Note: the PDK is modified. The flow below ran on ASAP7 with modified .lib files, in which the cells' delays, pin capacitances and power were randomly rescaled. The results are therefore not those of the original ASAP7. The other PDK files (.lef, .gds, wire RC) are unchanged.

`src/rtl/snn_pkg.sv`:
```
// Shared SNN definitions: default weight-memory geometry and the loader FSM state type.
package snn_pkg;

    localparam int SNN_WIDTH = 16;
    localparam int SNN_DEPTH = 8;

    typedef enum logic [1:0] {
        IDLE  = 2'd0,
        LOAD  = 2'd1,
        DRAIN = 2'd2,
        DONE  = 2'd3
    } loader_state_t;

endpackage

```
`src/rtl/snn_weight_loader_beat_packer.sv`:
```
// beat_packer: packs IN_W-bit beats MSB first into DEPTH-bit rows and flags the row on its last beat.
module beat_packer #(
    parameter int DEPTH = 8,
    parameter int IN_W  = 4
) (
    input  logic             clock,
    input  logic             reset_n,
    input  logic             clear,
    input  logic             beat_valid,
    input  logic [IN_W-1:0]  beat_data,
    output logic             row_valid,
    output logic [DEPTH-1:0] row_data
);

    localparam int BPR = DEPTH / IN_W;
    localparam int CW  = (BPR > 1) ? $clog2(BPR) : 1;
    localparam logic [CW-1:0] LAST_BEAT = CW'(BPR - 1);

    logic [CW-1:0] r_beat_cnt;

    assign row_valid = beat_valid && (r_beat_cnt == LAST_BEAT);

    always_ff @(posedge clock or negedge reset_n) begin
        if (!reset_n) begin
            r_beat_cnt <= '0;
        end else if (clear) begin
            r_beat_cnt <= '0;
        end else if (beat_valid) begin
            r_beat_cnt <= row_valid ? '0 : r_beat_cnt + 1'b1;
        end
    end

    generate
        if (BPR > 1) begin : g_shift
            // Holds only the earlier beats; the current beat completes the row combinationally.
            logic [DEPTH-IN_W-1:0] r_shift;

            assign row_data = {r_shift, beat_data};

            always_ff @(posedge clock or negedge reset_n) begin
                if (!reset_n) begin
                    r_shift <= '0;
                end else if (clear) begin
                    r_shift <= '0;
                end else if (beat_valid) begin
                    r_shift <= row_data[DEPTH-IN_W-1:0];
                end
            end
        end else begin : g_pass
            assign row_data = beat_data;
        end
    endgenerate

endmodule

```
`src/rtl/snn_weight_loader.sv`:
```
// Streaming weight loader: packs stream beats into rows and writes them from a base address.
// Optional row checksum enabled by defining SNN_WEIGHT_LOADER_CHECKSUM_EN.
module snn_weight_loader
    import snn_pkg::*;
#(
    parameter int WIDTH = SNN_WIDTH,
    parameter int DEPTH = SNN_DEPTH,
    parameter int IN_W  = 4
) (
    input  logic                     clock,
    input  logic                     reset_n,
    input  logic                     start,
    input  logic [$clog2(WIDTH)-1:0] base_addr,
    input  logic [$clog2(WIDTH):0]   count,
    input  logic                     s_valid,
    input  logic [IN_W-1:0]          s_data,
    output logic                     s_ready,
    output logic [$clog2(WIDTH)-1:0] mem_waddr,
    output logic                     mem_w_en,
    output logic [DEPTH-1:0]         mem_data,
    output logic                     busy,
    output logic                     done,
    output logic [DEPTH-1:0]         checksum
);

    localparam int AW = $clog2(WIDTH);
    localparam logic [AW:0]   ROWS_MAX  = (AW+1)'(WIDTH);
    localparam logic [AW-1:0] ADDR_LAST = AW'(WIDTH - 1);

    loader_state_t    r_state;
    loader_state_t    w_state_next;
    logic [AW-1:0]    r_addr;
    logic [AW-1:0]    r_waddr;
    logic [AW:0]      r_rows_left;
    logic             r_wen;
    logic [DEPTH-1:0] r_data;
    logic [AW:0]      w_count_eff;
    logic             w_start;
    logic             w_accept;
    logic             w_row_valid;
    logic [DEPTH-1:0] w_row_data;

    assign w_start     = start && (r_state == IDLE);
    assign w_accept    = s_valid && (r_state == LOAD);
    assign w_count_eff = (count > ROWS_MAX) ? ROWS_MAX : count;

    assign s_ready   = (r_state == LOAD);
    assign busy      = (r_state != IDLE);
    assign done      = (r_state == DONE);
    assign mem_waddr = r_waddr;
    assign mem_w_en  = r_wen;
    assign mem_data  = r_data;

    beat_packer #(
        .DEPTH (DEPTH),
        .IN_W  (IN_W)
    ) u_packer (
        .clock      (clock),
        .reset_n    (reset_n),
        .clear      (w_start),
        .beat_valid (w_accept),
        .beat_data  (s_data),
        .row_valid  (w_row_valid),
        .row_data   (w_row_data)
    );

    always_ff @(posedge clock or negedge reset_n) begin
        if (!reset_n) begin
            r_state <= IDLE;
        end else begin
            r_state <= w_state_next;
        end
    end

    always_comb begin
        w_state_next = r_state;
        case (r_state)
            IDLE:    if (start) w_state_next = (count == '0) ? DONE : LOAD;
            LOAD:    if (w_row_valid && (r_rows_left == (AW+1)'(1))) w_state_next = DRAIN;
            DRAIN:   w_state_next = DONE;
            DONE:    w_state_next = IDLE;
            default: w_state_next = IDLE;
        endcase
    end

    always_ff @(posedge clock or negedge reset_n) begin
        if (!reset_n) begin
            r_addr      <= '0;
            r_waddr     <= '0;
            r_rows_left <= '0;
            r_wen       <= 1'b0;
            r_data      <= '0;
        end else begin
            r_wen <= 1'b0;
            if (w_start) begin
                r_addr      <= base_addr;
                r_rows_left <= w_count_eff;
            end else if (w_row_valid) begin
                r_data      <= w_row_data;
                r_waddr     <= r_addr;
                r_wen       <= 1'b1;
                r_addr      <= (r_addr == ADDR_LAST) ? '0 : r_addr + 1'b1;
                r_rows_left <= r_rows_left - 1'b1;
            end
        end
    end

`ifdef SNN_WEIGHT_LOADER_CHECKSUM_EN
    logic [DEPTH-1:0] r_checksum;

    assign checksum = r_checksum;

    always_ff @(posedge clock or negedge reset_n) begin
        if (!reset_n) begin
            r_checksum <= '0;
        end else if (w_start) begin
            r_checksum <= '0;
        end else if (w_row_valid) begin
            r_checksum <= r_checksum ^ w_row_data;
        end
    end
`else
    assign checksum = '0;
`endif

endmodule

```
`config.mk`:
```
export PLATFORM = asap7
export DESIGN_NAME = snn_weight_loader
export DESIGN_NICKNAME = d
export VERILOG_FILES = /design/src/rtl/snn_pkg.sv /design/src/rtl/snn_weight_loader_beat_packer.sv /design/src/rtl/snn_weight_loader.sv
export SDC_FILE = /design/constraint.sdc
export NUM_CORES = 1
export LEC_CHECK = 0
export ABC_AREA = 1
export BUFFER_PORTS_ARGS = -buffer_cell BUFx2_ASAP7_75t_R
export CAP_MARGIN = 20
export CORE_ASPECT_RATIO = 1.2
export CORE_UTILIZATION = 60
export CORNER = TC
export DETAILED_ROUTE_END_ITERATION = 10
export PLACE_DENSITY = 0.91
export SLEW_MARGIN = 10
export SYNTH_ARGS = -nofsm -noshare
export SYNTH_HDL_FRONTEND = slang
export SYNTH_SLANG_ARGS = --single-unit
export TC_NLDM_LIB_FILES = /design/modified/asap7sc7p5t_AO_RVT_TT_nldm_211120.lib /design/modified/asap7sc7p5t_INVBUF_RVT_TT_nldm_220122.lib /design/modified/asap7sc7p5t_OA_RVT_TT_nldm_211120.lib /design/modified/asap7sc7p5t_SIMPLE_RVT_TT_nldm_211120.lib /design/modified/asap7sc7p5t_SEQ_RVT_TT_nldm_220123.lib
```
`constraint.sdc`:
```
# times in ps, capacitances in fF
create_clock -name clock -period 559 [get_ports clock]
set_clock_uncertainty 15 [all_clocks]
set_input_delay 55.9 -clock clock [delete_from_list [all_inputs] [get_ports clock]]
set_output_delay 55.9 -clock clock [all_outputs]
set_load 10 [all_outputs]
```
`asap7_excerpts/config.mk`:
```
# Some lines of asap7/config.mk
# The design's config.mk overrides what is set with ?=.
export DONT_USE_CELLS          = *x1p*_ASAP7* *xp*_ASAP7*
export DONT_USE_CELLS          += SDF* ICG*
export MIN_ROUTING_LAYER       ?= M2
export MIN_CLK_ROUTING_LAYER   ?= M4
export MAX_ROUTING_LAYER       ?= M7
```
`asap7_excerpts/tech.lef`:
```
# Some lines of asap7/lef/asap7_tech_1x_201209.lef
LAYER M1
  TYPE ROUTING ;
  DIRECTION VERTICAL ;
  PITCH 0.036 ;
  WIDTH 0.018 ;
END M1
LAYER M2
  TYPE ROUTING ;
  DIRECTION HORIZONTAL ;
  WIDTH 0.018 ;
  PITCH 0.045 0.036 ;
END M2
LAYER M3
  TYPE ROUTING ;
  DIRECTION VERTICAL ;
  PITCH 0.036 ;
  WIDTH 0.018 ;
END M3
LAYER M4
  TYPE ROUTING ;
  DIRECTION HORIZONTAL ;
  PITCH 0.048 ;
  WIDTH 0.024 ;
END M4
LAYER M5
  TYPE ROUTING ;
  DIRECTION VERTICAL ;
  PITCH 0.048 ;
  WIDTH 0.024 ;
END M5
LAYER M6
  TYPE ROUTING ;
  DIRECTION HORIZONTAL ;
  PITCH 0.064 ;
  WIDTH 0.032 ;
END M6
LAYER M7
  TYPE ROUTING ;
  DIRECTION VERTICAL ;
  PITCH 0.064 ;
  WIDTH 0.032 ;
  TYPE ROUTING ;
  DIRECTION VERTICAL ;
END M7
# Some lines of asap7/lef/asap7sc7p5t_28_R_1x_220121a.lef
SITE asap7sc7p5t
  CLASS CORE ;
  SIZE 0.054 BY 0.270 ;
END asap7sc7p5t
```
`asap7_excerpts/setRC.tcl`:
```
# Some lines of asap7/setRC.tcl
# kohm/um and fF/um, for estimates until the routed wires are extracted.
set_layer_rc -layer M2 -resistance 4.62311E-02 -capacitance 1.84542E-01
set_layer_rc -layer M3 -resistance 3.63251E-02 -capacitance 1.53955E-01
set_layer_rc -layer M4 -resistance 2.03083E-02 -capacitance 1.89434E-01
set_layer_rc -layer M5 -resistance 1.93005E-02 -capacitance 1.71593E-01
set_layer_rc -layer M6 -resistance 1.18619E-02 -capacitance 1.76146E-01
set_layer_rc -layer M7 -resistance 1.25311E-02 -capacitance 1.47030E-01
set_wire_rc -signal -resistance 3.23151E-02 -capacitance 1.73323E-01
set_wire_rc -clock -resistance 5.13971E-02 -capacitance 1.44549E-01
```
`asap7_excerpts/modified/cells.lib`:
```
/* modified .lib: these are not the original PDK's values */
/* An excerpt, not the whole library; the values are the modified ones that the flow read. Cells:
   for some kinds of gate, the type with the most total area after synthesis of run 1. Some cells of
   the worst setup path after synthesis of run 1 are included. Delay tables are given for some arcs
   of that path, cut to the rows and columns near its slews and loads. Further tables are examples,
   with their first few index points only. All files have the units and conditions of the first.
   Everything else is left out. */
/* /design/modified/asap7sc7p5t_AO_RVT_TT_nldm_211120.lib (modified) */
library (asap7sc7p5t_AO_RVT_TT_nldm_211120) {
  delay_model : table_lookup;
  capacitive_load_unit (1,ff);
  leakage_power_unit : "1pW";
  time_unit : "1ps";
  voltage_unit : "1V";
  input_threshold_pct_fall : 50;
  input_threshold_pct_rise : 50;
  nom_voltage : 0.7;
  output_threshold_pct_fall : 50;
  output_threshold_pct_rise : 50;
  slew_lower_threshold_pct_fall : 10;
  slew_lower_threshold_pct_rise : 10;
  slew_upper_threshold_pct_fall : 90;
  slew_upper_threshold_pct_rise : 90;
  lu_table_template (delay_template_7x7_x1) {
    variable_1 : input_net_transition;
    variable_2 : total_output_net_capacitance;
  }
  cell (AOI21x1_ASAP7_75t_R) {
    area : 0.11664;
    leakage_power () {
      value : 69.8275;
    }
    pin (Y) {
      direction : output;
      function : "(!A1 * !B) + (!A2 * !B)";
      max_capacitance : 23.04;
      timing () {
        related_pin : "A1";
        timing_sense : negative_unate;
        timing_type : combinational;
        cell_rise (delay_template_7x7_x1) {
          index_1 ("5, 10, 20");
          index_2 ("0.36, 0.72, 1.44");
          values ( \
            "12.9939, 15.4239, 20.0932", \
            "14.9773, 17.3843, 22.0814", \
            "17.9366, 20.8342, 26.054" \
          );
        }
      }
    }
    pin (A1) {
      direction : input;
      capacitance : 1.13477;
      rise_capacitance : 1.12081;
      fall_capacitance : 1.13477;
    }
    pin (A2) {
      direction : input;
      capacitance : 0.982555;
      rise_capacitance : 0.982555;
      fall_capacitance : 0.981714;
    }
    pin (B) {
      direction : input;
      capacitance : 1.15706;
      rise_capacitance : 1.15706;
      fall_capacitance : 1.15505;
    }
  }
}
/* /design/modified/asap7sc7p5t_INVBUF_RVT_TT_nldm_220122.lib (modified) */
library (asap7sc7p5t_INVBUF_RVT_TT_nldm_211120) {
  lu_table_template (delay_template_7x7_x1) {
    variable_1 : input_net_transition;
    variable_2 : total_output_net_capacitance;
  }
  power_lut_template (power_template_7x7_x1) {
    variable_1 : input_transition_time;
    variable_2 : total_output_net_capacitance;
  }
  cell (BUFx12f_ASAP7_75t_R) {
    area : 0.26244;
    pin (Y) {
      direction : output;
      function : "A";
      max_capacitance : 368.64;
      timing () {
        related_pin : "A";
        timing_sense : positive_unate;
        timing_type : combinational;
        cell_rise (delay_template_7x7_x1) {
          index_1 ("40, 80");
          index_2 ("5.76, 11.52");
          values ( \
            "38.8461, 42.9387", \
            "49.217, 53.4803" \
          );
        }
      }
    }
    pin (A) {
      direction : input;
      capacitance : 2.83488;
      rise_capacitance : 2.83488;
      fall_capacitance : 2.83311;
    }
  }
  cell (BUFx2_ASAP7_75t_R) {
    area : 0.0729;
    leakage_power () {
      value : 144.612;
    }
    pin (Y) {
      direction : output;
      function : "A";
      max_capacitance : 92.16;
    }
    pin (A) {
      direction : input;
      capacitance : 0.646478;
      rise_capacitance : 0.646478;
      fall_capacitance : 0.646418;
    }
  }
  cell (INVx1_ASAP7_75t_R) {
    area : 0.04374;
    leakage_power () {
      value : 29.1605;
    }
    pin (Y) {
      direction : output;
      function : "!A";
      max_capacitance : 46.08;
      internal_power () {
        related_pin : "A";
        rise_power (power_template_7x7_x1) {
          index_1 ("5, 10, 20");
          index_2 ("0.72, 1.44, 2.88");
          values ( \
            "0.149538, 0.153451, 0.156094", \
            "0.142972, 0.146663, 0.147793", \
            "0.140669, 0.143002, 0.147641" \
          );
        }
      }
    }
    pin (A) {
      direction : input;
      capacitance : 0.564134;
      rise_capacitance : 0.564134;
      fall_capacitance : 0.563879;
    }
  }
  cell (INVx3_ASAP7_75t_R) {
    area : 0.0729;
    pin (Y) {
      direction : output;
      function : "!A";
      max_capacitance : 92.16;
      timing () {
        related_pin : "A";
        timing_sense : negative_unate;
        timing_type : combinational;
        cell_fall (delay_template_7x7_x1) {
          index_1 ("40, 80");
          index_2 ("1.44, 2.88, 5.76");
          values ( \
            "15.6983, 20.9118, 28.7857", \
            "20.2716, 27.5397, 38.4925" \
          );
        }
      }
    }
    pin (A) {
      direction : input;
      capacitance : 1.60784;
      rise_capacitance : 1.60682;
      fall_capacitance : 1.60784;
    }
  }
}
/* /design/modified/asap7sc7p5t_OA_RVT_TT_nldm_211120.lib (modified) */
library (asap7sc7p5t_OA_RVT_TT_nldm_211120) {
  lu_table_template (delay_template_7x7_x1) {
    variable_1 : input_net_transition;
    variable_2 : total_output_net_capacitance;
  }
  cell (OAI21x1_ASAP7_75t_R) {
    area : 0.11664;
    leakage_power () {
      value : 113.469;
    }
    pin (Y) {
      direction : output;
      function : "(!A1 * !A2) + (!B)";
      max_capacitance : 46.08;
      timing () {
        related_pin : "A2";
        timing_sense : negative_unate;
        timing_type : combinational;
        cell_fall (delay_template_7x7_x1) {
          index_1 ("20, 40");
          index_2 ("0.72, 1.44");
          values ( \
            "12.3422, 14.9829", \
            "15.6089, 18.7988" \
          );
        }
      }
    }
    pin (A1) {
      direction : input;
      capacitance : 1.35713;
      rise_capacitance : 1.35713;
      fall_capacitance : 1.3384;
    }
    pin (A2) {
      direction : input;
      capacitance : 1.16205;
      rise_capacitance : 1.16205;
      fall_capacitance : 1.16195;
    }
    pin (B) {
      direction : input;
      capacitance : 1.52584;
      rise_capacitance : 1.52323;
      fall_capacitance : 1.52584;
    }
  }
}
/* /design/modified/asap7sc7p5t_SIMPLE_RVT_TT_nldm_211120.lib (modified) */
library (asap7sc7p5t_SIMPLE_RVT_TT_nldm_211120) {
  lu_table_template (delay_template_7x7_x1) {
    variable_1 : input_net_transition;
    variable_2 : total_output_net_capacitance;
  }
  power_lut_template (power_template_7x7_x1) {
    variable_1 : input_transition_time;
    variable_2 : total_output_net_capacitance;
  }
  cell (NAND2x1_ASAP7_75t_R) {
    area : 0.08748;
    leakage_power () {
      value : 49.2672;
    }
    pin (Y) {
      direction : output;
      function : "(!A) + (!B)";
      max_capacitance : 46.08;
      timing () {
        related_pin : "B";
        timing_sense : negative_unate;
        timing_type : combinational;
        cell_rise (delay_template_7x7_x1) {
          index_1 ("10, 20, 40");
          index_2 ("0.72, 1.44");
          values ( \
            "10.4669, 13.5637", \
            "13.7077, 17.2833", \
            "18.3092, 23.1877" \
          );
        }
      }
      internal_power () {
        related_pin : "B";
        rise_power (power_template_7x7_x1) {
          index_1 ("5, 10");
          index_2 ("0.72, 1.44, 2.88");
          values ( \
            "0.316049, 0.328621, 0.338804", \
            "0.303615, 0.313465, 0.324859" \
          );
        }
      }
    }
    pin (A) {
      direction : input;
      capacitance : 0.891165;
      rise_capacitance : 0.891165;
      fall_capacitance : 0.858574;
    }
    pin (B) {
      direction : input;
      capacitance : 0.891298;
      rise_capacitance : 0.889959;
      fall_capacitance : 0.891298;
    }
  }
  cell (NOR2x1_ASAP7_75t_R) {
    area : 0.08748;
    leakage_power () {
      value : 63.1884;
    }
    pin (Y) {
      direction : output;
      function : "(!A * !B)";
      max_capacitance : 46.08;
      timing () {
        related_pin : "A";
        timing_sense : negative_unate;
        timing_type : combinational;
        cell_rise (delay_template_7x7_x1) {
          index_1 ("5, 10, 20");
          index_2 ("0.72, 1.44");
          values ( \
            "15.8584, 20.6524", \
            "18.4276, 23.2594", \
            "22.5068, 27.8833" \
          );
        }
      }
    }
    pin (A) {
      direction : input;
      capacitance : 1.11151;
      rise_capacitance : 1.06975;
      fall_capacitance : 1.11151;
    }
    pin (B) {
      direction : input;
      capacitance : 1.12907;
      rise_capacitance : 1.12907;
      fall_capacitance : 1.12633;
    }
  }
  cell (OR2x2_ASAP7_75t_R) {
    area : 0.08748;
    leakage_power () {
      value : 123.153;
    }
    pin (Y) {
      direction : output;
      function : "(A) + (B)";
      max_capacitance : 92.16;
      timing () {
        related_pin : "A";
        timing_sense : positive_unate;
        timing_type : combinational;
        cell_rise (delay_template_7x7_x1) {
          index_1 ("5, 10");
          index_2 ("1.44, 2.88, 5.76");
          values ( \
            "25.4185, 30.0534, 38.3447", \
            "27.8422, 32.499, 40.794" \
          );
        }
      }
    }
    pin (A) {
      direction : input;
      capacitance : 0.577657;
      rise_capacitance : 0.564822;
      fall_capacitance : 0.577657;
    }
    pin (B) {
      direction : input;
      capacitance : 0.593671;
      rise_capacitance : 0.593671;
      fall_capacitance : 0.592297;
    }
  }
  cell (TIEHIx1_ASAP7_75t_R) {
    area : 0.04374;
    leakage_power () {
      value : 0.42088;
    }
    pin (H) {
      direction : output;
      function : "1";
    }
  }
  cell (XOR2x2_ASAP7_75t_R) {
    area : 0.16038;
    leakage_power () {
      value : 136.398;
    }
    pin (Y) {
      direction : output;
      function : "(A * !B) + (!A * B)";
      max_capacitance : 92.16;
      timing () {
        related_pin : "A";
        timing_sense : positive_unate;
        timing_type : combinational;
        when : "!B";
        cell_rise (delay_template_7x7_x1) {
          index_1 ("5, 10, 20");
          index_2 ("1.44, 2.88, 5.76");
          values ( \
            "31.8043, 37.1982, 46.4424", \
            "33.4698, 38.86, 48.1041", \
            "36.558, 41.9231, 51.1349" \
          );
        }
      }
    }
    pin (A) {
      direction : input;
      capacitance : 0.893212;
      rise_capacitance : 0.813973;
      fall_capacitance : 0.893212;
    }
    pin (B) {
      direction : input;
      capacitance : 0.94287;
      rise_capacitance : 0.94287;
      fall_capacitance : 0.935407;
    }
  }
}
/* /design/modified/asap7sc7p5t_SEQ_RVT_TT_nldm_220123.lib (modified) */
library (asap7sc7p5t_SEQ_RVT_TT_nldm_220123) {
  lu_table_template (delay_template_7x7) {
    variable_1 : input_net_transition;
    variable_2 : total_output_net_capacitance;
  }
  power_lut_template (passive_power_template_7x1) {
    variable_1 : input_transition_time;
  }
  cell (DFFASRHQNx1_ASAP7_75t_R) {
    area : 0.37908;
    leakage_power () {
      value : 147.163;
    }
    pin (QN) {
      direction : output;
      function : "IQN";
      max_capacitance : 46.08;
      timing () {
        related_pin : "CLK";
        timing_sense : non_unate;
        timing_type : rising_edge;
        cell_fall (delay_template_7x7) {
          index_1 ("5, 10");
          index_2 ("2.88, 5.76");
          values ( \
            "88.0531, 105.645", \
            "90.3185, 107.911" \
          );
        }
      }
    }
    pin (CLK) {
      direction : input;
      capacitance : 0.523076;
      rise_capacitance : 0.523076;
      fall_capacitance : 0.521038;
      internal_power () {
        when : "(!D * !RESETN * !SETN * !QN)";
        rise_power (passive_power_template_7x1) {
          index_1 ("5, 10, 20");
          values ( \
            "0.475285, 0.470112, 0.461426" \
          );
        }
      }
    }
    pin (D) {
      direction : input;
      capacitance : 0.634697;
      rise_capacitance : 0.634697;
      fall_capacitance : 0.631393;
    }
    pin (RESETN) {
      direction : input;
      capacitance : 0.835963;
      rise_capacitance : 0.835963;
      fall_capacitance : 0.833176;
    }
    pin (SETN) {
      direction : input;
      capacitance : 1.21978;
      rise_capacitance : 1.21728;
      fall_capacitance : 1.21978;
    }
    ff (IQN,IQNN) {
      clear : "!SETN";
      clocked_on : "CLK";
      next_state : "!D";
      preset : "!RESETN";
    }
  }
}
```
The following results are with the modified .lib, not the original.
==> After elaboration in Yosys (flattened, before gate mapping) <==
Index checks and enable logic that the tools add are counted.
W data, S select, Z words.
{ "totals": {"rom_bits": 0, "register_bits": 29, "ram_bits": 0, "latchBits": 0, "output_inout_bits": 24, "word_cells": 48, "n_memories": 0} }
{ "op_classes": {"n_reduce_logical": 11, "n_lt_le_gt_ge": 1, "mux": 17, "n_shift": 0, "add_sub_neg": 3, "n_bitwise": 1, "div": 0, "n_mul": 0, "eq_ne": 7} }
{ "op_table": {"columns": ["cell", "count"], "rows": [
  ["$mux W4", 5],
  ["$mux W5", 3],
  ["$pmux W2 S4", 1],
  ["$mux W2", 3],
  ["$reduce_bool A2 Y1", 3],
  ["$eq A5 B1 Y1 const B", 1],
  ["$gt A5 B5 Y1 const B", 1],
  ["$logic_not A5 Y1", 1],
  ["$mux W1", 5],
  ["$sub A5 B1 Y5 const B", 1],
  ["$add A4 B1 Y4 const B", 1],
  ["$eq A2 B2 Y1 const B", 2],
  ["$eq A4 B4 Y1 const B", 1],
  ["$logic_and A1 B1 Y1", 4],
  ["$reduce_and A2 Y1", 2],
  ["$eq A2 B1 Y1 const B", 1],
  ["$logic_not A2 Y1", 1],
  ["$ne A2 B1 Y1 const B", 1],
  ["$ne A2 B2 Y1 const B", 1],
  ["$add A1 B1 Y1 const B", 1],
  ["$not A1 Y1", 1]
]} }

==> Longest topological paths before layout <==
Gate-level depths: netlist of run 1.
{ "depth": {"depth_word": 6, "depth_mapped": 8} }

==> Hierarchy <==
Synthesis of run 1 repeated with hierarchy kept, for this count alone.
{ "unflattened": {"cells_unflattened": 214, "hier_area_um2": 27.512} }
{ "modules_own_cells": {"columns": ["module", "cells_per_inst", "seq_area_each_um2", "n_inst", "area_per_inst_um2"], "rows": [
  ["snn_weight_loader", 179, 9.098, 1, 22.162],
  ["beat_packer", 35, 1.895, 1, 5.351]
]} }

==> Worst setup path before layout of run 1 <==
No wires, ideal clock.
{ "synth_path": {"kind": "register to register", "from": "reg r_state[1]", "to": "reg r_addr[0]", "required_ps": 513.4, "setup_time_ps": 30.6, "stages_incl_launch_ff": 9, "n_path_buf": 1, "slack_ps": 184.0, "arrival_time_ps": 329.4, "path_cell_list": "DFFASRHQNx1 -> NAND2x2 -> INVx3 -> NAND2x2 -> BUFx12f -> NAND2x1 -> INVx1 -> OAI21x1 -> NAND2x1"} }
{ "synth_via": {"elab_chain_len": 4, "word_cells_on_any_way": 7} }
{ "synth_lines": {"columns": ["item", "line", "source"], "rows": [
  ["from (decl)", "snn_weight_loader.sv:30", "loader_state_t r_state;"],
  ["from (signal assigned)", "snn_weight_loader.sv:71", "r_state <= w_state_next;"],
  ["$eq A2 B1 Y1", "snn_weight_loader.sv:44", "assign w_accept = s_valid && (r_state == LOAD);"],
  ["$logic_and A1 B1 Y1", "snn_weight_loader.sv:44", null],
  ["$logic_and A1 B1 Y1", "snn_weight_loader_beat_packer.sv:21", "assign row_valid = beat_valid && (r_beat_cnt == LAST_BEAT);"],
  ["$reduce_bool A2 Y1 (no source line)", null, null],
  ["to (signal assigned)", "snn_weight_loader.sv:96", "r_addr <= base_addr;"],
  ["to (signal assigned)", "snn_weight_loader.sv:102", "r_addr <= (r_addr == ADDR_LAST) ? '0 : r_addr + 1'b1;"],
  ["to (decl)", "snn_weight_loader.sv:32", "logic [AW-1:0] r_addr;"]
]} }
Several ways; a longest one is shown, not always the timed one.
A chain may end at the register's enable or synchronous reset.

==> Worst setup path after layout of run 1 <==
{ "layout_path": {"from": "reg r_state[0]", "to": "reg r_addr[2]"} }
Same word-level chain as after synthesis.

==> The excerpt's cells in the synthesized netlist of run 1 <==
{ "synth_cells_by_type": {"columns": ["cell", "count", "area_um2"], "rows": [
  ["DFFASRHQNx1", 29, 10.993],
  ["NAND2x1", 56, 4.899],
  ["INVx1", 48, 2.100],
  ["OAI21x1", 16, 1.866],
  ["BUFx2", 8, 0.583],
  ["BUFx12f", 2, 0.525],
  ["NOR2x1", 4, 0.350],
  ["XOR2x2", 1, 0.160],
  ["AOI21x1", 1, 0.117],
  ["OR2x2", 1, 0.087],
  ["INVx3", 1, 0.073],
  ["TIEHIx1", 1, 0.044],
  ["other types (12)", 40, 5.001],
  ["all cells", 208, 26.798]
]} }

==> Worst setup path after synthesis of run 1, arc by arc <==
No wires, ideal clock.
{ "synth_path_start": {"kind": "register to register", "launch_clk_at_ps": 0.0} }
{ "synth_arcs": {"columns": ["cell", "arc", "edge_in_out", "in_slew_ps", "fanout", "load_cap_fF", "cell_delay_ps", "t_out_ps"], "rows": [
  ["DFFASRHQNx1", "CLK->QN", "rise->fall", 0.0, 4, 5.33, 100.8, 100.8],
  ["NAND2x2", "A->Y", "fall->rise", 70.4, 2, 11.61, 56.6, 157.4],
  ["INVx3", "A->Y", "rise->fall", 70.2, 3, 3.86, 29.4, 186.8],
  ["NAND2x2", "B->Y", "fall->rise", 33.6, 9, 11.54, 40.8, 227.6],
  ["BUFx12f", "A->Y", "rise->rise", 59.2, 10, 10.79, 47.5, 275.1],
  ["NAND2x1", "B->Y", "rise->fall", 23.1, 1, 0.56, 10.3, 285.3],
  ["INVx1", "A->Y", "fall->rise", 14.9, 1, 1.16, 17.5, 302.8],
  ["OAI21x1", "A2->Y", "rise->fall", 20.9, 1, 0.89, 13.1, 316.0],
  ["NAND2x1", "B->Y", "fall->rise", 20.6, 1, 0.63, 13.4, 329.4]
]} }
{ "synth_path_end": {"arrival_time_ps": 329.4, "required_ps": 513.4, "slack_ps": 184.0} }

The following results are with the modified .lib, not the original.
==> impl_results.md, run 1 <==
- Number of iterations in the first detailed-routing pass: 2
- Worst-path cell with the longest stage delay: DFFASRHQNx1_ASAP7_75t_R
- Final weighted congestion of routability-driven global placement: 0.479
- Maximum buffer depth of the clock tree: 2
- Maximum VDD drop: 2.72 mV
- Die boundary width: 8.10 um
- Most used cells in the layout excluding fill and tap cells: NAND2x1_ASAP7_75t_R, INVx1_ASAP7_75t_R, BUFx2_ASAP7_75t_R
- Overall die height: 9.32 um
- Cts hold-fix bufs: 9
- Area fraction of the dominant cell type after synthesis: 41.0%
- Final Slew Violations: 0
- Number of warnings issued by yosys: 1
- RSZ-0062 raised after global routing: false
- Largest net degree at the start of global routing: 30
- Detailed placement HPWL: 314 um
- Clock root buffer: BUFx2_ASAP7_75t_R
- Critical path, cell by cell: INVx4 > NAND3x2 > INVx5 > NAND2x2 > NAND2x2 > INVx4 > NAND2x1 > NAND2x1
- Clock tree from TritonCTS: built
- Final antenna diode count: 0
- Worst hold margin: 4.25 ps
- Share of cells above drive strength 1: 26.2%
- Class of the tightest hold or removal check: in2reg
- Syn Inst Count: 208
- Remaining antenna violation count: 0
- Layout Nets: 296
- Dominant combinational cell family by area after synthesis: simple AND/OR/NAND/NOR gates
- Tightest slew margin relative to the limit: 30.6%
- Most common library cell in the layout ignoring fill and taps: NAND2x1_ASAP7_75t_R
- Count of port buffers added during placement: 32
- Detailed-route wire length per cell: 1.23 um
- Number of global-route vias before repair: 1647
- Largest cells by area after synthesis: DFFASRHQNx1_ASAP7_75t_R, NAND2x1_ASAP7_75t_R, INVx1_ASAP7_75t_R
- Number of library cell types mapped by synthesis: 24
- Via density per instance: 5.22
- Register clock-pin slew on the reported worst setup and hold paths: 44 ps
- Ports: 41
- Slew at the pin with the worst max-slew slack: 222 ps
- Area of combinational cells with multiple inputs: 11.8 um2
- Largest fanout on the critical path: 23
- Required time reported for the critical path endpoint: 605 ps
- Global-route usage over all layers: 7.20%
- Number of maximum-capacitance violations: 0
- Result of the run: completed
- Kind of start point of the critical path: flop
- Worst Setup Path Type: reg2reg
- Fraction of the mapped netlist area in simple logic gates: 28.9%
- Hold Violations, Final: 0
- Number of core rows: 26
- Total of fill cells in the finished design: 237
- Routed via count: 1728
- Sinks on the clock net: 29
- DRC viols: 0
- Post-detailed-routing wire length: 407 um
- Area share of xor/xnor cells in the synthesized design: 0.598%
- Latest clock arrival within the worst-skew pair: 83 ps
- Overall die area: 75.5 um2
- Setup total negative slack: 0 ps
- Total setup buffers inserted after CTS: 0
- Top cell type by total area after synthesis: DFFASRHQNx1_ASAP7_75t_R
- Core utilization of the finished layout: 75.6%
- Adder and majority cell fraction of the synthesized area: 0%
- Sequential cell area: 11.0 um2
- Placeable core area: 42.5 um2
- Crit share post-route: 76.8%
- Min Tclk post-route: 429 ps
- P_leak: 12.9 nW
- CP Capture Type: flop
- Number of gates given a new drive strength after cts: 0
- Finish-stage setup viols: 0
- Critical path arrival: 475 ps
- CP peak stage delay: 113 ps
- Post-Synthesis Cell Area: 26.8 um2
- Count of routing violations after the opening detailed-route iteration: 18
- Complex-gate fraction of the synthesized area: 14.5%
- Starting density of the core: 63.1%
- GRT Residual Overflow: 0
- P per Cell Area: 16600 nW/um2
- Synth Register Bits: 29
- Share of the yosys chip area belonging to registers: 41.0%
- Upper clock frequency limit: 2330 MHz
- Post-synthesis average cell area: 0.129 um2
- Number of H-tree levels: 2
- Number of clock buffers inserted by TritonCTS: 5
- Area Growth Syn to Fin: 19.8%
- Wire length of the first global-routing pass: 697 um
[area by class of cell]
cell class / instances / area share, %
Clock buffer: 6 / 1.68
Clock inverter: 1 / 0.136
Inverter: 54 / 8.13
Multi-Input combinational cell: 111 / 36.7
Sequential cell: 29 / 34.2
Tap cell: 52 / 4.72
Tie cell: 37 / 5.04
Timing Repair Buffer: 41 / 9.31
[per-stage QoR]
stage	power, mW	instance area [um2]	setup WS, ps	std cells
2_1_floorplan	0.470	28.3	184	243
3_3_place_gp	0.496	30.9	151	315
3_5_place_dp	0.499	30.9	142	315
4_1_cts	0.534	32.1	133	331
5_1_grt	0.548	32.1	115	331
6_report	0.533	32.1	130	331
[cells by family after synthesis]
kind of cell           Yosys count
other                            2
buffers and inverters           66
XOR/XNOR                         1
AO/OA/AOI/OAI                   34
AND/OR/NAND/NOR                 76
flip-flops                      29
[worst max-delay path: cells and delay by family, from the launching register on]
family / cells / cell delay, ps
and+or+nand+nor: 5 / 179
buffers and inverters: 3 / 90
DFF: 1 / 113
[sequential cells by signal, summed over array words and instances, names as in the netlist]
register and cells:
mem_data 8, mem_w_en 1, u_packer.g_shift.r_shift 4, r_state 2, r_rows_left 5, r_addr 4, mem_waddr 4, u_packer.r_beat_cnt 1
[power breakdown]
part           switching, mW  internal [mW]  total (mW)
registers             0.0273          0.183       0.210
clock network         0.0214         0.0158      0.0373
logic                  0.176          0.109       0.285
[final timing paths]
kind	from	endpoint	slack (ps)	cells after the start
min in group asynchronous	reset_n	r_state[0]$_DFFE_PN0P_	10	2
setup reg to reg	r_state[0]$_DFFE_PN0P_	r_addr[2]$_DFFE_PN0P_	130	8
hold / removal	s_valid	u_packer.g_shift.r_shift[1]$_DFFE_PN0P_	4	3
max in group asynchronous	reset_n	mem_waddr[1]$_DFFE_PN0P_	463	2
hold reg to reg	u_packer.g_shift.r_shift[2]$_DFFE_PN0P_	u_packer.g_shift.r_shift[2]$_DFFE_PN0P_	62	1
setup / recovery	r_state[0]$_DFFE_PN0P_	r_addr[2]$_DFFE_PN0P_	130	8
[synth_stat cells (all sizes together)]
master / number
NAND2: 60
INV: 54
DFFASRHQN: 29
OAI21: 16
OA21: 13
BUF: 12
NAND3: 10
NOR2: 4
OAI22: 4
AOI21: 1
OR2: 1
OR3: 1
TIEHI: 1
TIELO: 1
XOR2: 1
[per-layer routing]
layer | track usage (%) | wire length [um]
M3 | 14.9 | 209
M2 | 13.8 | 132
M6 | 0 | 0
M5 | 4.38 | 29
M7 | 0 | 0
M4 | 2.39 | 35
Power figures use the tool's default switching activity.
==> run 2: changes to the inputs <==
--- a/config.mk
+++ b/config.mk
@@ -9,10 +9,10 @@
 export BUFFER_PORTS_ARGS = -buffer_cell BUFx2_ASAP7_75t_R
 export CAP_MARGIN = 20
 export CORE_ASPECT_RATIO = 1.2
-export CORE_UTILIZATION = 60
+export CORE_UTILIZATION = 50
 export CORNER = TC
 export DETAILED_ROUTE_END_ITERATION = 10
-export PLACE_DENSITY = 0.91
+export PLACE_DENSITY = 0.81
 export SLEW_MARGIN = 10
 export SYNTH_ARGS = -nofsm -noshare
 export SYNTH_HDL_FRONTEND = slang
==> constraint.sdc (replaced) <==
# times in ps, capacitances in fF
create_clock -name clock -period 360 [get_ports clock]
set_clock_uncertainty 15 [all_clocks]
set_input_delay 36 -clock clock [delete_from_list [all_inputs] [get_ports clock]]
set_output_delay 36 -clock clock [all_outputs]
set_load 10 [all_outputs]
The following results are with the modified .lib, not the original.
==> run 2 against run 1 <==
  * Sequential cell count stayed put
  * Hold slack got worse by 0.58 ps
  * Utilization down 7.7 points
  * The run now ends with setup timing unresolved
  * Via count grew 9.1%
  * Sequential power grew 55%
  * Highest routed layer unchanged
  * Sequential share of layout area decreased by 3.1 points
  * First-iteration DRC count increased by 78%
==> impl_results.md, run 2 (synthesized netlist as in run 1, its figures left out) <==
- Final Slew Violations: 0 (unchanged)
- Register clock-pin slew on the reported worst setup and hold paths: 47 ps (was 44 ps)
- Share of cells above drive strength 1: 35.6% (was 26.2%)
- Clock tree from TritonCTS: built (unchanged)
- Launching point of the worst reg2reg path: r_state[1]$_DFFE_PN0P_ (was r_state[0]$_DFFE_PN0P_)
- Crit path launch: r_state[0]$_DFFE_PN0P_ (unchanged)
- Clock root buffer: BUFx2_ASAP7_75t_R (unchanged)
- Maximum VDD drop: 4.29 mV (was 2.72 mV)
- Layout Nets: 325 (was 296)
- Hold Violations, Final: 0 (unchanged)
- Overall die area: 87.0 um2 (was 75.5 um2)
- P per Cell Area: 25000 nW/um2 (was 16600 nW/um2)
- Crit share post-route: 100%
- Number of cells on the worst reg-to-reg path: 8 (unchanged)
- Finish-stage setup viols: 2 (was 0)
- Wire length of the first global-routing pass: 771 um (was 697 um)
- Flip-flop count of the largest register, all copies and words added: 8 (unchanged)
- Sum of M3 wire segment lengths after detailed routing: 238 um (was 209 um)
- Number of global-route vias before repair: 1828 (was 1647)
- Sinks on the clock net: 29 (unchanged)
- Class of the tightest hold or removal check: in2reg (unchanged)
- Kind of start point of the critical path: flop (unchanged)
- Most common library cell in the layout ignoring fill and taps: BUFx2_ASAP7_75t_R (was NAND2x1_ASAP7_75t_R)
- Detailed placement HPWL: 323 um (was 314 um)
- Count of port buffers added during placement: 32 (unchanged)
- Final antenna diode count: 0 (unchanged)
- Violated checks: setup timing
- DRC viols: 0 (unchanged)
- Number of maximum-capacitance violations: 0 (unchanged)
- Routed wl M4: 33 um (was 35 um)
- Most used cells in the layout excluding fill and tap cells: BUFx2_ASAP7_75t_R, NAND2x1_ASAP7_75t_R, INVx1_ASAP7_75t_R (was NAND2x1_ASAP7_75t_R, INVx1_ASAP7_75t_R, BUFx2_ASAP7_75t_R)
- Number of core rows: 29 (was 26)
- Number of clock buffers inserted by TritonCTS: 5 (unchanged)
- Worst Slack Setup Final: -1.62 ps (was 130 ps)
- Detailed-route wire length per cell: 1.24 um (was 1.23 um)
- Final weighted congestion of routability-driven global placement: 0.481 (was 0.479)
- Placeable core area: 52.0 um2 (was 42.5 um2)
- M2 wire length: 155 um (was 132 um)
- Upper clock frequency limit: 2770 MHz
- Area Growth Syn to Fin: 31.9% (was 19.8%)
- Worst hold start: count[3] (was s_valid)
- Total cell area at the placement stage: 31.7 um2 (was 30.9 um2)
- Remaining antenna violation count: 0 (unchanged)
- GRT Residual Overflow: 0 (unchanged)
- Cells on Worst Hold Path: 6 (was 3)
- Largest net degree at the start of global routing: 30 (unchanged)
- Ports: 41 (unchanged)
- CP Capture Type: primary output (was flop)
- Die boundary width: 8.68 um (was 8.10 um)
- Slew at the pin with the worst max-slew slack: 218 ps (was 222 ps)
- Global-route usage over all layers: 6.81% (was 7.20%)
- Min Tclk post-route: 362 ps
- Routed via count: 1885 (was 1728)
- Critical path arrival: 311 ps (was 475 ps)
- Result of the run: finished with violations (was completed)
- Final instance area: 35.3 um2 (was 32.1 um2)
- Required time reported for the critical path endpoint: 309 ps (was 605 ps)
- Number of iterations in the first detailed-routing pass: 2 (unchanged)
- Core utilization of the finished layout: 68.0% (was 75.6%)
- Maximum buffer depth of the clock tree: 2 (unchanged)
- Latest clock arrival within the worst-skew pair: 86 ps (was 83 ps)
- Worst Setup Path Type: reg2out (was reg2reg)
- Count of routing violations after the opening detailed-route iteration: 32 (was 18)
- P_leak: 17.4 nW (was 12.9 nW)
- Number of H-tree levels: 2 (unchanged)
- Post-detailed-routing wire length: 454 um (was 407 um)
- Starting density of the core: 51.5% (was 63.1%)
- Via density per instance: 5.14 (was 5.22)
- RSZ-0062 raised after global routing: true (was false)
- Tightest slew margin relative to the limit: 32.0% (was 30.6%)
- Overall die height: 10.0 um (was 9.32 um)
- Largest fanout on the critical path: 3 (was 23)
run 2: final timing paths:
check / slack, ps / end
hold / removal: 4 / r_state[1]$_DFFE_PN0P_
min in group asynchronous: 20 / r_addr[1]$_DFFE_PN0P_
hold reg to reg: 63 / u_packer.g_shift.r_shift[3]$_DFFE_PN0P_
max in group asynchronous: 260 / r_state[0]$_DFFE_PN0P_
setup reg to reg: -0.7 / r_addr[0]$_DFFE_PN0P_
setup / recovery: -2 / s_ready
run 2: cell type report:
| type | instances | area (um2) |
|---|---|---|
| sequential | 29 | 11.0 |
| tap | 58 | 1.69 |
| tie | 37 | 1.62 |
| inverter | 54 | 2.71 |
| fill | 277 | 16.7 |
| clock inverter | 3 | 0.190 |
| clock buffer | 5 | 0.365 |
| timing repair buffer | 70 | 5.74 |
| multi-input combinational | 111 | 12.0 |
run 2: per-stage QoR:
stage	instances	power, mW	TNS [ps]	setup WS [ps]	hold WS [ps]
floorplan	243	0.732	-57.2	-9.24	-6.72
global placement	326	0.783	0	11.9	59.4
detailed placement	326	0.787	0	8.94	59.7
CTS	362	0.862	-4.61	-4.37	2.79
global route	367	0.910	-114	-14.4	2.80
finish	367	0.885	-2.29	-1.62	3.67
run 2: what timing repair did:
action                     CTS  global route
gates cloned                 0             1
resized for setup           10             8
hold endpoints to repair    47             0
setup buffers                4             4
pin swaps                    2             4
setup endpoints to repair    3            18
hold buffers                24             0
run 2: metal layers:
metal	global-route usage (%)	share of wire [%]
M2	13.7	34
M3	14.4	52
M4	1.92	7.3
M5	3.28	5.7
M6	0	0
M7	0	0
run 2: report_power, final:
part | switching [mW] | leakage, nW | internal [mW]
Sequential | 0.0415 | 2.59 | 0.284
Combinational | 0.294 | 14.3 | 0.210
Clock | 0.0370 | 0.464 | 0.0180
run 2: critical path, cell delays in order, from the launching register on:
cell and delay [ps]:
DFFASRHQNx1_ASAP7_75t_R 113, INVx4_ASAP7_75t_R 28, NAND2x1_ASAP7_75t_R 20, INVx2_ASAP7_75t_R 20, BUFx6f_ASAP7_75t_R 42
==> run 3: changes to the inputs <==
--- a/config.mk
+++ b/config.mk
@@ -5,11 +5,11 @@
 export SDC_FILE = /design/constraint.sdc
 export NUM_CORES = 1
 export LEC_CHECK = 0
-export ABC_AREA = 1
+export ABC_AREA = 0
 export BUFFER_PORTS_ARGS = -buffer_cell BUFx2_ASAP7_75t_R
 export CAP_MARGIN = 20
 export CORE_ASPECT_RATIO = 1.2
-export CORE_UTILIZATION = 50
+export CORE_UTILIZATION = 49
 export CORNER = TC
 export DETAILED_ROUTE_END_ITERATION = 10
 export PLACE_DENSITY = 0.81
The following results are with the modified .lib, not the original.
==> run 3 against run 2 <==
  * The run still ends with setup timing unresolved
  * Die area is 12% lower
  * First-iteration DRC count is 25% lower
  * Fmax is 14% lower
  * Power is 6.0% lower
  * Highest routed layer unchanged
==> impl_results.md, run 3 <==
- Maximum buffer depth of the clock tree: 2 (unchanged)
- Count of port buffers added during placement: 32 (unchanged)
- Overall die area: 76.7 um2 (was 87.0 um2)
- Post-detailed-routing wire length: 511 um (was 454 um)
- Class of the tightest hold or removal check: in2reg (unchanged)
- Slew at the pin with the worst max-slew slack: 220 ps (was 218 ps)
- Sinks on the clock net: 29 (unchanged)
- Via density per instance: 5.88 (was 5.14)
- Largest fanout on the critical path: 6 (was 3)
- Number of global-route vias before repair: 1759 (was 1828)
- Ranking of synthesized cells by instance count: INVx1_ASAP7_75t_R, DFFASRHQNx1_ASAP7_75t_R, AO21x1_ASAP7_75t_R, NAND2x1_ASAP7_75t_R, OA21x2_ASAP7_75t_R (was NAND2x1_ASAP7_75t_R, INVx1_ASAP7_75t_R, DFFASRHQNx1_ASAP7_75t_R, OAI21x1_ASAP7_75t_R, OA21x2_ASAP7_75t_R)
- Die boundary width: 8.16 um (was 8.68 um)
- Wire length of the first global-routing pass: 812 um (was 771 um)
- Ports: 41 (unchanged)
- Worst Setup Path Type: reg2reg (was reg2out)
- Worst hold start: base_addr[2] (was count[3])
- Share of synthesized registers carrying an async set or reset: 100% (unchanged)
- Clock tree from TritonCTS: built (unchanged)
- Internal Dissipation: 0.525 mW (was 0.512 mW)
- Post-synthesis average cell area: 0.142 um2 (was 0.129 um2)
- Detailed-route wire length per cell: 1.58 um (was 1.24 um)
- Number of library cell types mapped by synthesis: 37 (was 24)
- Share of cells above drive strength 1: 45.0% (was 35.6%)
- Finish-stage setup viols: 31 (was 2)
- Switching share of power: 36.9% (was 42.1%)
- Cells on Worst Hold Path: 4 (was 6)
- Reg-to-reg endpoint: r_addr[1]$_DFFE_PN0P_ (was r_addr[0]$_DFFE_PN0P_)
- Share of the yosys chip area belonging to registers: 49.2% (was 41.0%)
- DRC viols: 0 (unchanged)
- Crit share post-route: 117% (was 100%)
- Synth Register Bits: 29 (unchanged)
- Min Tclk post-route: 422 ps (was 362 ps)
- R2R setup slack: -62 ps (was -0.7 ps)
- Reg power frac: 38.1% (was 36.8%)
- Number of cells on the worst reg-to-reg path: 5 (was 8)
- Critical path arrival: 468 ps (was 311 ps)
- GRT Residual Overflow: 0 (unchanged)
- Layout Nets: 285 (was 325)
- Starting density of the core: 50.2% (was 51.5%)
- CP peak stage delay: 114 ps (was 113 ps)
- Result of the run: finished with violations (unchanged)
- Part of the power in combinational logic: 54.3% (was 57.0%)
- Largest cells by area after synthesis: DFFASRHQNx1_ASAP7_75t_R, INVx1_ASAP7_75t_R, OA21x2_ASAP7_75t_R (was DFFASRHQNx1_ASAP7_75t_R, NAND2x1_ASAP7_75t_R, INVx1_ASAP7_75t_R)
- Syn Inst Count: 157 (was 208)
- Clock network power share: 7.7% (was 6.2%)
- Final weighted congestion of routability-driven global placement: 0.503 (was 0.481)
- Most common cell in the synthesized netlist: INVx1_ASAP7_75t_R (was NAND2x1_ASAP7_75t_R)
- Clock root buffer: BUFx2_ASAP7_75t_R (unchanged)
- Total of fill cells in the finished design: 212 (was 277)
- Upper clock frequency limit: 2370 MHz (was 2770 MHz)
- Number of core rows: 27 (was 29)
- Placeable core area: 44.5 um2 (was 52.0 um2)
- Post-Synthesis Cell Area: 22.3 um2 (was 26.8 um2)
- Latest clock arrival within the worst-skew pair: 86 ps (about the same)
- Area Growth Syn to Fin: 45.9% (was 31.9%)
- Largest net degree at the start of global routing: 30 (unchanged)
- Worst hold margin: 5.23 ps (was 3.67 ps)
- Area of combinational cells with multiple inputs: 9.04 um2 (was 12.0 um2)
- Number of warnings issued by yosys: 1 (unchanged)
- Routed via count: 1898 (was 1885)
- Number of H-tree levels: 2 (unchanged)
- Sequential cell area: 11.0 um2 (unchanged)
- Remaining antenna violation count: 0 (unchanged)
- Most used cells in the layout excluding fill and tap cells: BUFx2_ASAP7_75t_R, INVx1_ASAP7_75t_R, DFFASRHQNx1_ASAP7_75t_R, TIEHIx1_ASAP7_75t_R, BUFx3_ASAP7_75t_R (was BUFx2_ASAP7_75t_R, NAND2x1_ASAP7_75t_R, INVx1_ASAP7_75t_R)
- RSZ-0062 raised after global routing: true (unchanged)
- Family of cells with the greatest summed delay on the critical path: flip-flops (unchanged)
- Number of maximum-capacitance violations: 0 (unchanged)
- Kind of start point of the critical path: flop (unchanged)
- Count of routing violations after the opening detailed-route iteration: 24 (was 32)
- CP Capture Type: flop (was primary output)
- Dominant register cell in the synthesized netlist: DFFASRHQNx1_ASAP7_75t_R (unchanged)
- Critical path, cell by cell: BUFx3 > OR4x2 > INVx3 > AO32x1 > AO21x1 (was INVx4 > NAND2x1 > INVx2 > BUFx6f)
- P_leak: 18.6 nW (was 17.4 nW)
- Power dissipated by switching net loads: 0.307 mW (was 0.373 mW)
- Final Slew Violations: 0 (unchanged)
- Required time reported for the critical path endpoint: 406 ps (was 309 ps)
- Worst-path cell with the longest stage delay: DFFASRHQNx1_ASAP7_75t_R (unchanged)
- Register clock-pin slew on the reported worst setup and hold paths: 48 ps (was 47 ps)
- Maximum VDD drop: 4.59 mV (was 4.29 mV)
- Setup total negative slack: -1437 ps (was -2.29 ps)
- Area fraction of the dominant cell type after synthesis: 49.2% (was 41.0%)
- Number of iterations in the first detailed-routing pass: 4 (was 2)
- Detailed placement HPWL: 324 um (was 323 um)
- P per Cell Area: 25500 nW/um2 (was 25000 nW/um2)
- CP bufs+invs: 2 (was 3)
- Violated checks: setup timing (unchanged)
- Final antenna diode count: 0 (unchanged)
- Top cell type by total area after synthesis: DFFASRHQNx1_ASAP7_75t_R (unchanged)
- Overall die height: 9.39 um (was 10.0 um)
- Number of clock buffers inserted by TritonCTS: 5 (unchanged)
- Most common library cell in the layout ignoring fill and taps: BUFx2_ASAP7_75t_R (unchanged)
- Tightest slew margin relative to the limit: 31.2% (was 32.0%)
- Flip-flop count of the largest register, all copies and words added: 8 (unchanged)
- Worst hold endpoint: r_addr[2]$_DFFE_PN0P_ (was r_state[1]$_DFFE_PN0P_)
- Worst Slack Setup Final: -62.2 ps (was -1.62 ps)
- Hold Violations, Final: 0 (unchanged)
- Launching point of the worst reg2reg path: r_state[0]$_DFFE_PN0P_ (was r_state[1]$_DFFE_PN0P_)
- Global-route usage over all layers: 8.48% (was 6.81%)
run 3: changes by cell type in the layout (fill, tap and decap cells not counted), moves of 4 or more:
cell	previous run	this run
AND2x2_ASAP7_75t_R	0	4
AND2x4_ASAP7_75t_R	0	5
AND3x1_ASAP7_75t_R	0	4
AO21x1_ASAP7_75t_R	0	10
AO32x1_ASAP7_75t_R	0	6
BUFx2_ASAP7_75t_R	59	54
BUFx3_ASAP7_75t_R	9	20
BUFx6f_ASAP7_75t_R	7	11
INVx1_ASAP7_75t_R	46	31
NAND2x1_ASAP7_75t_R	52	8
NAND2x2_ASAP7_75t_R	8	1
NAND3x1_ASAP7_75t_R	9	0
OA21x2_ASAP7_75t_R	13	9
OAI21x1_ASAP7_75t_R	16	1
run 3: kinds of logic (layout without fill, tap and decap cells):
group	count (synthesis)	count (layout)	synth area share [%]
AO/OA/AOI/OAI	39	39	19.5
XOR/XNOR	2	2	1.44
buffers and inverters	46	123	12.7
AND/OR/NAND/NOR	39	39	16.7
other	2	37	0.392
flip-flops	29	29	49.2
run 3: worst max-delay path by stage:
stage	endpoint	cells after the start	from
floorplan	mem_data[3]$_DFFE_PN0P_	7	r_state[1]$_DFFE_PN0P_
global placement	mem_data[5]$_DFFE_PN0P_	4	r_state[0]$_DFFE_PN0P_
detailed placement	mem_waddr[2]$_DFFE_PN0P_	4	r_state[0]$_DFFE_PN0P_
CTS	r_rows_left[4]$_DFFE_PN0P_	5	r_state[0]$_DFFE_PN0P_
global route	r_addr[1]$_DFFE_PN0P_	5	r_state[0]$_DFFE_PN0P_
finish	r_addr[1]$_DFFE_PN0P_	5	r_state[0]$_DFFE_PN0P_
run 3: through the flow:
| stage | setup WS [ps] | cell area [um2] | instances | power (mW) | utilization, % |
|---|---|---|---|---|---|
| final | -62.2 | 32.6 | 323 | 0.832 | 73.2 |
| after global routing | -64.6 | 32.6 | 323 | 0.848 | 73.2 |
| after CTS | -52.4 | 31.9 | 319 | 0.812 | 71.7 |
| after detailed placement | -32.6 | 28.0 | 281 | 0.699 | 63.0 |
| after floorplan | -24.2 | 24.0 | 192 | 0.633 | - |
| after global placement | -27.2 | 28.0 | 281 | 0.696 | 63.0 |
run 3: tightest hold or removal path, stage by stage:
cell,delay [ps]
BUFx2_ASAP7_75t_R,23
BUFx2_ASAP7_75t_R,29
INVx1_ASAP7_75t_R,15
AOI221x1_ASAP7_75t_R,31
run 3: power groups by stage:
stage	Sequential, mW	Combinational (mW)	Clock (mW)
floorplan	0.321	0.312	0
detailed placement	0.325	0.374	0
global placement	0.324	0.372	0
CTS	0.315	0.434	0.0635
global route	0.319	0.463	0.0665
finish	0.317	0.451	0.0637
run 3: routing by layer:
metal  vias up  GRT usage [%]  share of wire [%]  wire (um)
M5           0           2.37                3.7         19
M2        1036           16.6                 32        163
M1         704              -                  -          -
M7           -              0                  0          0
M6           0              0                  0          0
M4          25           3.13                9.6         49
M3         133           19.0                 54        278
run 3: layout make-up:
cell class	instances	area share, %
Tap cell	54	4.84
Multi-Input combinational cell	80	27.8
Timing Repair Buffer	80	21.3
Clock buffer	6	1.66
Sequential cell	29	33.8
Tie cell	37	4.97
Inverter	34	5.11
Timing Repair inverter	1	0.224
Clock inverter	2	0.403
run 3: timing repair:
action / 4_1_cts / 5_1_grt
setup buffers: 10 / 3
hold endpoints to repair: 43 / 1
pin swaps: 4 / 5
setup endpoints to repair: 29 / 31
cloned: 1 / 0
hold buffers: 19 / 1
gates resized for setup: 20 / 4
